==> src/rtl/tcdm_rr_arbiter.sv <==
// Round-robin arbiter sharing one TCDM port among NR requesters, in-order response routing.
// Optional per-requester stall counters are enabled with `define TCDM_ARB_PERF_EN.
module tcdm_rr_arbiter #(
    parameter int unsigned NR              = 3,
    parameter int unsigned AW              = 32,
    parameter int unsigned DW              = 32,
    parameter int unsigned MAX_OUTSTANDING = 4
) (
    input  logic                         clk_i,
    input  logic                         rst_ni,
    input  logic [NR-1:0]                req_i,
    input  logic [NR-1:0][AW-1:0]        add_i,
    input  logic [NR-1:0]                wen_i,
    input  logic [NR-1:0][DW/8-1:0]      be_i,
    input  logic [NR-1:0][DW-1:0]        data_i,
    output logic [NR-1:0]                gnt_o,
    output logic [NR-1:0][DW-1:0]        r_data_o,
    output logic [NR-1:0]                r_valid_o,
    output logic                         mem_req_o,
    output logic [AW-1:0]                mem_add_o,
    output logic                         mem_wen_o,
    output logic [DW/8-1:0]              mem_be_o,
    output logic [DW-1:0]                mem_data_o,
    input  logic                         mem_gnt_i,
    input  logic [DW-1:0]                mem_r_data_i,
    input  logic                         mem_r_valid_i,
    output logic                         err_o
`ifdef TCDM_ARB_PERF_EN
    ,
    output logic [NR-1:0][31:0]          stall_cnt_o
`endif
);

    localparam int unsigned IW = (NR > 1) ? $clog2(NR) : 1;
    localparam int unsigned PW = (MAX_OUTSTANDING > 1) ? $clog2(MAX_OUTSTANDING) : 1;
    localparam int unsigned CW = $clog2(MAX_OUTSTANDING + 1);

    logic [IW-1:0] rr_q;
    logic [IW-1:0] winner;
    logic          found;
    logic          accept;
    logic          push;
    logic          pop;
    logic          fifo_full;
    logic          fifo_empty;
    logic [IW-1:0] head;
    logic [PW-1:0] wr_ptr_q;
    logic [PW-1:0] rd_ptr_q;
    logic [CW-1:0] count_q;
    logic [IW-1:0] fifo_q [MAX_OUTSTANDING];
    logic          err_q;

    function automatic logic [PW-1:0] ptr_inc(input logic [PW-1:0] p);
        return (p == PW'(MAX_OUTSTANDING - 1)) ? '0 : p + 1'b1;
    endfunction

    // Scan from rr_q upward; candidate index stays below 2*NR so one subtract wraps it.
    always_comb begin
        int unsigned   idx;
        logic [IW-1:0] cand;
        winner = '0;
        found  = 1'b0;
        idx    = 0;
        cand   = '0;
        for (int unsigned k = 0; k < NR; k++) begin
            idx = 32'(rr_q) + k;
            if (idx >= NR) idx = idx - NR;
            cand = IW'(idx);
            if (!found && req_i[cand]) begin
                found  = 1'b1;
                winner = cand;
            end
        end
    end

    assign fifo_full  = (count_q == CW'(MAX_OUTSTANDING));
    assign fifo_empty = (count_q == '0);
    assign mem_req_o  = (|req_i) & ~fifo_full;
    assign accept     = mem_req_o & mem_gnt_i;
    assign push       = accept;
    assign pop        = mem_r_valid_i & ~fifo_empty;
    assign head       = fifo_q[rd_ptr_q];
    assign err_o      = err_q;

    assign mem_add_o  = found ? add_i[winner]  : '0;
    assign mem_wen_o  = found ? wen_i[winner]  : 1'b0;
    assign mem_be_o   = found ? be_i[winner]   : '0;
    assign mem_data_o = found ? data_i[winner] : '0;

    always_comb begin
        gnt_o = '0;
        if (accept) gnt_o[winner] = 1'b1;
    end

    for (genvar i = 0; i < NR; i++) begin : g_resp
        assign r_valid_o[i] = pop & (head == IW'(i));
        assign r_data_o[i]  = mem_r_data_i;
    end

    always_ff @(posedge clk_i or negedge rst_ni) begin
        if (!rst_ni) begin
            rr_q     <= '0;
            wr_ptr_q <= '0;
            rd_ptr_q <= '0;
            count_q  <= '0;
            err_q    <= 1'b0;
        end else begin
            if (accept) begin
                rr_q <= (winner == IW'(NR - 1)) ? '0 : winner + 1'b1;
            end
            if (push) wr_ptr_q <= ptr_inc(wr_ptr_q);
            if (pop)  rd_ptr_q <= ptr_inc(rd_ptr_q);
            if (push && !pop)      count_q <= count_q + 1'b1;
            else if (!push && pop) count_q <= count_q - 1'b1;
            if (mem_r_valid_i && fifo_empty) err_q <= 1'b1;
        end
    end

    always_ff @(posedge clk_i or negedge rst_ni) begin
        if (!rst_ni) begin
            for (int unsigned k = 0; k < MAX_OUTSTANDING; k++) fifo_q[k] <= '0;
        end else if (push) begin
            fifo_q[wr_ptr_q] <= winner;
        end
    end

`ifdef TCDM_ARB_PERF_EN
    logic [NR-1:0][31:0] stall_q;

    for (genvar i = 0; i < NR; i++) begin : g_perf
        always_ff @(posedge clk_i or negedge rst_ni) begin
            if (!rst_ni) begin
                stall_q[i] <= '0;
            end else if (req_i[i] && !gnt_o[i] && (stall_q[i] != 32'hFFFF_FFFF)) begin
                stall_q[i] <= stall_q[i] + 32'd1;
            end
        end
    end

    assign stall_cnt_o = stall_q;
`endif

endmodule
==> config.mk <==
export PLATFORM = ihp-sg13g2
export DESIGN_NAME = tcdm_rr_arbiter
export DESIGN_NICKNAME = d
export VERILOG_FILES = /design/src/rtl/tcdm_rr_arbiter.sv
export SDC_FILE = /design/constraint.sdc
export NUM_CORES = 1
export LEC_CHECK = 0
export ABC_CLOCK_PERIOD_IN_PS = 1130
export BUFFER_PORTS_ARGS = -buffer_cell sg13g2_buf_2
export CAP_MARGIN = 30
export CORE_ASPECT_RATIO = 0.5
export CORE_MARGIN = 24
export CORE_UTILIZATION = 25
export CTS_BUF_LIST = sg13g2_buf_8
export DETAILED_ROUTE_END_ITERATION = 10
export PLACE_DENSITY = 0.55
export SYNTH_ARGS = -nofsm -noshare
export SYNTH_HDL_FRONTEND = slang
export SYNTH_SLANG_ARGS = --single-unit
export TNS_END_PERCENT = 5
==> constraint.sdc <==
create_clock -name clk_i -period 1.13 [get_ports clk_i]
set_input_delay 0.0565 -clock clk_i [delete_from_list [all_inputs] [get_ports clk_i]]
set_output_delay 0.0565 -clock clk_i [all_outputs]
set_load 0.05 [all_outputs]
==> flow_metrics.env, run 1 <==
export IMPL_ios=419
export IMPL_hold_path_class="in -> out"
export IMPL_yosysWarnings=1
export IMPL_worst_slew_pin_slew_ps=244
export IMPL_fp_dieH_um=165
export IMPL_rows=30
export IMPL_fanout_violations=0
export IMPL_track_usage=0.0777
export IMPL_wl_per_cell_um=31.9
export IMPL_violations="setup timing"
export IMPL_tritoncts="done"
export IMPL_overflow=0
export IMPL_core_area_um2=26500
export IMPL_clk_latency_ps=140
export IMPL_p_leak_nw=1080
export IMPL_grt_max_degree=9
export IMPL_totalWireLength_um=29000
export IMPL_yosysUniqueCellTypes=30
export IMPL_cp_start_kind="flip-flop"
export IMPL_finalMaxSlewViolations=0
export IMPL_gp_congestion=0.583
export IMPL_hpwl_um=25400
export IMPL_drtIter0Drc=283
export IMPL_clockBufferDepth=2
export IMPL_ys_seq_area_frac=0.129
export IMPL_r2r_start="rr_q[0]"
export IMPL_arrival_ps=1290
export IMPL_min_period_ps=1350
export IMPL_die_w_um=282
export IMPL_antenna_found_initial=0
export IMPL_drive_above_1_share=0.431
export IMPL_rsz0062_at_grt="true"
export IMPL_mappedNetlistNets=882
export IMPL_synth_avg_cell_area_um2=10.7
export IMPL_metal2Wirelength_um=17400
export IMPL_die_area_um2=46500
export IMPL_via_count=5355
export IMPL_cts_root_buf="buf_8"
export IMPL_nFillCells=1775
export IMPL_cts_sinks=18
export IMPL_max_freq_mhz=742
export IMPL_first_global_vias=5497
export IMPL_area_growth_pct=52.5
export IMPL_tns_ps=-10720
export IMPL_routed_wl_metal3_um=11000
export IMPL_end_kind="primary output"
export IMPL_grt_pass1_wl_um=41400
export IMPL_drcViolationCount=0
export IMPL_ys_flop_type="dfrbpq_1"
export IMPL_final_cell_mix="249 x buf_2, 73 x a221oi_1, 71 x nand2_1, 71 x buf_4, 69 x buf_1"
export IMPL_nets=1156
export IMPL_power_density_nw_per_um2=657
export IMPL_hold_viol=0
export IMPL_syn_inst=636
export IMPL_via_per_inst=5.88
export IMPL_htreeDepth=2
export IMPL_start_util=0.258
export IMPL_ys_ff_latch=18
export IMPL_crit_start="rr_q[0]"
export IMPL_drt_pass1_iterations=4
export IMPL_diodes=0
export IMPL_cts_buffers=5
export IMPL_setup_ws_ps=-218
export IMPL_criticalPathCategory="reg -> out"
export IMPL_ir_drop_uv=8300
export IMPL_top_layer_used="Metal5"
export IMPL_clock_skew_ps=1.16
export IMPL_ant_nets=0
export IMPL_finalSetupViolCount=71
export IMPL_clkTransAtPathRegs_ps=30
export IMPL_fin_util=0.393
export IMPL_dr_wl_metal4_um=600
export IMPL_portBuffers=290
export IMPL_tap_cells=0
export IMPL_ctsHoldBuffers=0
export IMPL_yosys_top_cells_area="a221oi_1 16%, buf_1 13%, dfrbpq_1 13%"
export IMPL_synth_largest_area_cell="a221oi_1"
export IMPL_post_route_period_util=1.19
export IMPL_drv_cap=0
export IMPL_status="complete, but fails checks"
export IMPL_path_max_fanout=5
export IMPL_worstHoldStart="mem_r_data_i[29]"
export IMPL_synth_top_cell_area_share=0.155
export IMPL_syn_area_um2=6830
export IMPL_final_common_cell="buf_2"
export IMPL_crit_required_ps=1070
export IMPL_slew_headroom=0.903
[cell families after synthesis]
group / synth area share
flops: 0.129
compound gates: 0.338
xor+xnor: 0.0106
simple gates: 0.232
buf+inv: 0.253
mux: 0.0377
[Yosys cell counts, types with 2 or more instances]
| master | number |
|---|---|
| o21ai_1 | 63 |
| buf_1 | 127 |
| mux4_1 | 2 |
| nor2_1 | 44 |
| mux2_1 | 10 |
| and4_1 | 2 |
| nor3_1 | 6 |
| buf_4 | 7 |
| nor2b_1 | 6 |
| a221oi_1 | 73 |
| nor2b_2 | 2 |
| nand3_1 | 2 |
| buf_2 | 22 |
| nand2_1 | 71 |
| and2_1 | 3 |
| a21oi_1 | 68 |
| a21o_1 | 5 |
| xnor2_1 | 4 |
| dfrbpq_1 | 18 |
| nand2b_1 | 8 |
| and3_1 | 31 |
| nand3b_1 | 3 |
| buf_8 | 9 |
| inv_1 | 44 |
[metal layers]
layer	up-vias	GRT usage
Metal3	128	0.106
Metal5	-	0
Metal1	2698	-
Metal2	2527	0.219
Metal4	2	0.000766
[worst max-delay path: stages, from the launching register on]
cell and delay [ps]:
dfrbpq_2 200, buf_2 100, nor2b_2 60, o21ai_1 60
a21o_2 180, buf_1 110, a221oi_1 230, buf_2 220
[final cells by class]
class	count	area, µm²	share of cell area
flip-flops and latches	18	885	0.0850
inverters	45	247	0.0237
multi-input cells	407	4290	0.412
clock inverters	2	10.9	0.00104
clock buffers	5	118	0.0113
repair buffers	433	4870	0.467
[flip-flops by register name, summed over array words and instances, names as in the netlist]
name	cells
err_o	1
count_q	3
fifo_q	8
rr_q	2
wr_ptr_q	2
rd_ptr_q	2
[metrics by stage]
step / setup WS, ps / power, mW / hold WS, ps / cells / cell area, µm²
5_1_grt: -279 / 7.22 / 114 / 910 / 10400
4_1_cts: -215 / 6.76 / 113 / 907 / 10300
3_5_place_dp: -134 / 5.87 / 113 / 895 / 9620
6_report: -218 / 6.85 / 113 / 910 / 10400
3_3_place_gp: -107 / 5.83 / 113 / 895 / 9620
2_1_floorplan: -220 / 4.56 / 154 / 636 / 6830
[repair_timing]
action / in CTS / in global routing
pin swaps: 6 / 14
endpoints found under the setup margin: 78 / 83
resized for setup: 96 / 20
setup buffers: 5 / 3
[report_power, final]
part,internal [mW],total (mW),switching (mW)
clock network,0.331,0.506,0.174
logic,2.24,4.97,2.73
registers,1.22,1.37,0.147
total,3.80,6.85,3.05
[worst paths after layout]
path	slack (ps)	cells after the start	endpoint
worst max-delay path	-220	7	mem_be_o[3]
worst min-delay path	110	0	r_data_o[61]
worst max register to register	30	7	fifo_q[6]
worst min register to register	290	1	err_o
max in group asynchronous	710	2	fifo_q[4]
min in group asynchronous	130	1	count_q[1]
Power figures use the tool's default switching activity.
==> run 2: changes to the inputs <==
--- a/config.mk
+++ b/config.mk
@@ -14,6 +14,7 @@
 export CTS_BUF_LIST = sg13g2_buf_8
 export DETAILED_ROUTE_END_ITERATION = 10
 export PLACE_DENSITY = 0.55
+export SETUP_SLACK_MARGIN = 0.02
 export SYNTH_ARGS = -nofsm -noshare
 export SYNTH_HDL_FRONTEND = slang
 export SYNTH_SLANG_ARGS = --single-unit
==> flow_metrics.env, run 2 (same netlist as run 1, synthesis figures left out) <==
export IMPL_status="complete, but fails checks"
export IMPL_violations="setup timing"
export IMPL_ios=419
export IMPL_hpwl_um=25400
export IMPL_tap_cells=0
export IMPL_min_period_ps=1350
export IMPL_post_route_period_util=1.19
export IMPL_core_area_um2=26500
export IMPL_clk_latency_ps=140
export IMPL_ant_nets=0
export IMPL_area_growth_pct=52.6
export IMPL_slew_headroom=0.903
export IMPL_reg2reg_depth=7
export IMPL_top_register="fifo_q"
export IMPL_portBuffers=290
export IMPL_finalSetupViolCount=71
export IMPL_drv_cap=0
export IMPL_htreeDepth=2
export IMPL_grt_max_degree=9
export IMPL_cpMaxStageDelayCell="a221oi_1"
export IMPL_crit_start="rr_q[0]"
export IMPL_clockBufferDepth=2
export IMPL_nets=1156
export IMPL_final_cell_area_um2=10400
export IMPL_top_regs="fifo_q x8, count_q x3"
export IMPL_drtIter0Drc=283
export IMPL_ctsHoldBuffers=0
export IMPL_clkTransAtPathRegs_ps=30
export IMPL_crit_required_ps=1070
export IMPL_fin_util=0.393
export IMPL_final_common_cell="buf_2"
export IMPL_hold_path_class="in -> out"
export IMPL_end_kind="primary output"
export IMPL_drt_pass1_iterations=4
export IMPL_hold_viol=0
export IMPL_track_usage=0.0778
export IMPL_antenna_found_initial=0
export IMPL_placed_cell_area_um2=9620
export IMPL_arrival_ps=1290
export IMPL_via_count=5362
export IMPL_gp_congestion=0.583
export IMPL_start_util=0.258
export IMPL_tns_ps=-10720
export IMPL_clock_skew_ps=1.11
export IMPL_finalMaxSlewViolations=0
export IMPL_cts_sinks=18
export IMPL_r2r_slack_ps=30
export IMPL_rsz0062_at_grt="true"
export IMPL_cp_start_kind="flip-flop"
export IMPL_largest_reg_flops=8
export IMPL_rows=30
export IMPL_cts_buffers=5
export IMPL_via_per_inst=5.89
export IMPL_drive_above_1_share=0.432
export IMPL_drcViolationCount=0
export IMPL_die_area_um2=46500
export IMPL_criticalPathCategory="reg -> out"
export IMPL_p_leak_nw=1080
export IMPL_ir_drop_uv=8300
export IMPL_diodes=0
export IMPL_fanout_violations=0
export IMPL_r2r_end="fifo_q[6]"
export IMPL_path_cells="buf_2 -> nor2b_2 -> o21ai_1 -> a21o_2 -> buf_1 -> a221oi_1 -> buf_2"
export IMPL_final_cell_mix="249 x buf_2, 73 x a221oi_1, 71 x nand2_1, 71 x buf_4, 69 x buf_1"
export IMPL_fp_dieH_um=165
export IMPL_worst_slew_pin_slew_ps=243
export IMPL_cp_common_cell="buf_2"
export IMPL_tritoncts="done"
export IMPL_overflow=0
export IMPL_max_stage_delay_ps=230
export IMPL_power_mw=6.86
export IMPL_grt_pass1_wl_um=41500
export IMPL_cp_endpoint="mem_be_o[3]"
export IMPL_cts_root_buf="buf_8"
export IMPL_setup_ws_ps=-217
export IMPL_power_density_nw_per_um2=658
export IMPL_die_w_um=282
export IMPL_path_max_fanout=5
export IMPL_first_global_vias=5500
export IMPL_wl_per_cell_um=31.9
export IMPL_r2r_start="rr_q[0]"
export IMPL_place_ws_ps=-134
export IMPL_max_freq_mhz=742
export IMPL_totalWireLength_um=29000
run 2: changes by cell type in the layout (fill, tap and decap cells not counted):
cell,delta
nand2b_1,-1
nand2b_2,+1
run 2: how the worst min path moves through the flow:
stage / end / startpoint / cells past startpoint
2_1_floorplan: count_q[0] / rst_ni / 0
3_3_place_gp: r_data_o[57] / mem_r_data_i[25] / 0
3_5_place_dp: r_data_o[57] / mem_r_data_i[25] / 0
4_1_cts: r_data_o[57] / mem_r_data_i[25] / 0
5_1_grt: r_data_o[66] / mem_r_data_i[2] / 0
6_report: r_data_o[61] / mem_r_data_i[29] / 0
run 2: layout make-up:
class                      count  area [µm²]
inverter                      45         247
sequential                    18         885
multi-input combinational    407        4290
clock inverter                 2        10.9
timing repair buffer         433        4870
clock buffer                   5         118
fill                        1773       16100
run 2: critical path: cells and delay by family (launching register included):
kind / cells / cell delay (ps)
simple gates: 1 / 60
compound gates: 3 / 470
flops: 1 / 200
buf+inv: 3 / 430
run 2: routing by layer:
metal	share of wire	global-route usage	vias to the layer above	routed length, µm
Metal5	0.00014	0	-	4
Metal2	0.60	0.219	2530	17400
Metal3	0.38	0.106	132	11000
Metal4	0.021	0.000766	2	602
Metal1	-	-	2698	-
run 2: per-stage QoR:
stage	hold WS, ps	instances
finish	113	910
detailed placement	113	895
global placement	113	895
global route	114	910
floorplan	154	636
CTS	113	907
run 2: power by group:
group | total [mW] | internal [mW] | switching (mW)
combinational | 4.98 | 2.25 | 2.73
clock | 0.506 | 0.331 | 0.174
sequential | 1.37 | 1.22 | 0.146
total | 6.86 | 3.81 | 3.05
run 2: timing repair:
item,4_1_cts,5_1_grt
setup endpoints to repair,80,84
pin swaps,6,14
setup buffers,5,3
resized for setup,97,20
==> run 3: changes to the inputs <==
--- a/config.mk
+++ b/config.mk
@@ -6,12 +6,13 @@
 export NUM_CORES = 1
 export LEC_CHECK = 0
 export ABC_CLOCK_PERIOD_IN_PS = 1130
-export BUFFER_PORTS_ARGS = -buffer_cell sg13g2_buf_2
+export BUFFER_PORTS_ARGS = -buffer_cell sg13g2_buf_1
 export CAP_MARGIN = 30
 export CORE_ASPECT_RATIO = 0.5
 export CORE_MARGIN = 24
 export CORE_UTILIZATION = 25
 export CTS_BUF_LIST = sg13g2_buf_8
+export CTS_CLUSTER_DIAMETER = 100
 export DETAILED_ROUTE_END_ITERATION = 10
 export PLACE_DENSITY = 0.55
 export SETUP_SLACK_MARGIN = 0.02
==> flow_metrics.env, run 3 (same netlist as run 1, synthesis figures left out) <==
export IMPL_status="complete, but fails checks"
export IMPL_violations="setup timing"
export IMPL_portBuffers=290
export IMPL_clock_skew_ps=1.74
export IMPL_via_per_inst=6.09
export IMPL_core_area_um2=26500
export IMPL_tap_cells=0
export IMPL_path_cells="buf_1 -> nand2b_1 -> buf_4 -> buf_1 -> and3_1 -> a221oi_1 -> a21oi_2 -> buf_8"
export IMPL_cp_top_family="buffers and inverters"
export IMPL_final_common_cell="buf_1"
export IMPL_dr_wl_metal4_um=998
export IMPL_ant_nets=0
export IMPL_first_global_vias=5443
export IMPL_wl_per_cell_um=32.3
export IMPL_slew_headroom=0.892
export IMPL_ios=419
export IMPL_gp_congestion=0.585
export IMPL_fanout_violations=0
export IMPL_drtIter0Drc=405
export IMPL_cp_common_cell="buf_1"
export IMPL_power_mw=7.56
export IMPL_max_stage_delay_ps=210
export IMPL_track_usage=0.0772
export IMPL_hold_viol=0
export IMPL_worst_slew_pin_slew_ps=270
export IMPL_drt_pass1_iterations=5
export IMPL_rows=30
export IMPL_path_max_fanout=8
export IMPL_end_kind="primary output"
export IMPL_area_growth_pct=58.6
export IMPL_setup_ws_ps=-216
export IMPL_cts_root_buf="buf_8"
export IMPL_place_ws_ps=-165
export IMPL_finalMaxSlewViolations=0
export IMPL_top_register="fifo_q"
export IMPL_drv_cap=0
export IMPL_cp_buffers_inverters=4
export IMPL_start_util=0.258
export IMPL_ir_drop_uv=8370
export IMPL_drcViolationCount=0
export IMPL_largest_reg_flops=8
export IMPL_nFillCells=1719
export IMPL_power_density_nw_per_um2=697
export IMPL_cpMaxStageDelayCell="dfrbpq_2"
export IMPL_min_period_ps=1350
export IMPL_grt_max_degree=9
export IMPL_diodes=0
export IMPL_cp_start_kind="flip-flop"
export IMPL_p_leak_nw=1070
export IMPL_grt_pass1_wl_um=40900
export IMPL_nets=1150
export IMPL_cts_buffers=5
export IMPL_metal2Wirelength_um=16900
export IMPL_arrival_ps=1290
export IMPL_clockBufferDepth=2
export IMPL_hold_path_class="in -> out"
export IMPL_hpwl_um=25500
export IMPL_fp_dieH_um=165
export IMPL_totalWireLength_um=29200
export IMPL_die_w_um=282
export IMPL_clk_latency_ps=140
export IMPL_rsz0062_at_grt="true"
export IMPL_top_layer_used="Metal5"
export IMPL_final_cell_mix="273 x buf_1, 109 x buf_8, 73 x a221oi_1"
export IMPL_crit_required_ps=1070
export IMPL_routed_wl_metal3_um=11300
export IMPL_tritoncts="done"
export IMPL_antenna_found_initial=0
export IMPL_htreeDepth=2
export IMPL_post_route_period_util=1.19
export IMPL_top_regs="fifo_q x8, count_q x3"
export IMPL_drive_above_1_share=0.219
export IMPL_criticalPathCategory="reg -> out"
export IMPL_overflow=0
export IMPL_via_count=5501
export IMPL_finalSetupViolCount=73
export IMPL_cts_sinks=18
export IMPL_die_area_um2=46500
export IMPL_clkTransAtPathRegs_ps=30
export IMPL_max_freq_mhz=743
export IMPL_fin_util=0.409
==> run 3: cell types whose count changed in the layout (fill, tap and decap cells not counted), moves of 5 or more <==
cell | before | now
a21oi_1 | 63 | 48
buf_1 | 69 | 273
buf_8 | 47 | 109
buf_4 | 71 | 10
buf_2 | 249 | 33
buf_16 | 2 | 7
a21oi_2 | 5 | 20
==> run 3: where the power goes <==
part           total (mW)  switching, mW  internal, mW
combinational        5.66           2.87          2.79
sequential           1.38          0.155          1.23
clock               0.516          0.185         0.331
total                7.56           3.21          4.35
==> run 3: path summary, 6_finish.rpt <==
path / start / end / slack, ps / depth (start not counted)
setup reg to reg: rr_q[0] / fifo_q[0] / -10 / 6
hold reg to reg: err_o / err_o / 290 / 1
hold / removal: mem_r_data_i[29] / r_data_o[61] / 110 / 0
setup / recovery: rr_q[0] / mem_data_o[12] / -220 / 8
max in group asynchronous: rst_ni / wr_ptr_q[1] / 670 / 2
min in group asynchronous: rst_ni / err_o / 180 / 1
==> run 3: per-layer routing <==
layer	vias up	GRT usage
Metal5	-	0
Metal2	2606	0.216
Metal4	4	0.000861
Metal3	207	0.106
Metal1	2684	-
==> run 3: cell type report <==
type,instances,area (µm²),share of cell area
Clock buffer,5,118,0.0109
Clock inverter,2,10.9,0.00100
Inverter,45,247,0.0228
Multi-Input combinational cell,407,4380,0.404
Sequential cell,18,887,0.0819
Timing Repair Buffer,427,5200,0.480
==> run 3: metrics by stage <==
stage	instances	instance area (µm²)	setup TNS, ps	hold WS [ps]
after detailed placement	888	10200	-8410	113
after global placement	888	10200	-5550	113
final	904	10800	-12030	113
after global routing	904	10800	-19480	114
after CTS	902	10600	-12620	113
after floorplan	636	6830	-8240	154
==> run 3: timing repair <==
item	in CTS	in global routing
hold buffers	0	0
resized for setup	22	42
setup buffers	8	2
pin swaps	17	22
endpoints found under the hold margin	0	0
endpoints found under the setup margin	78	87
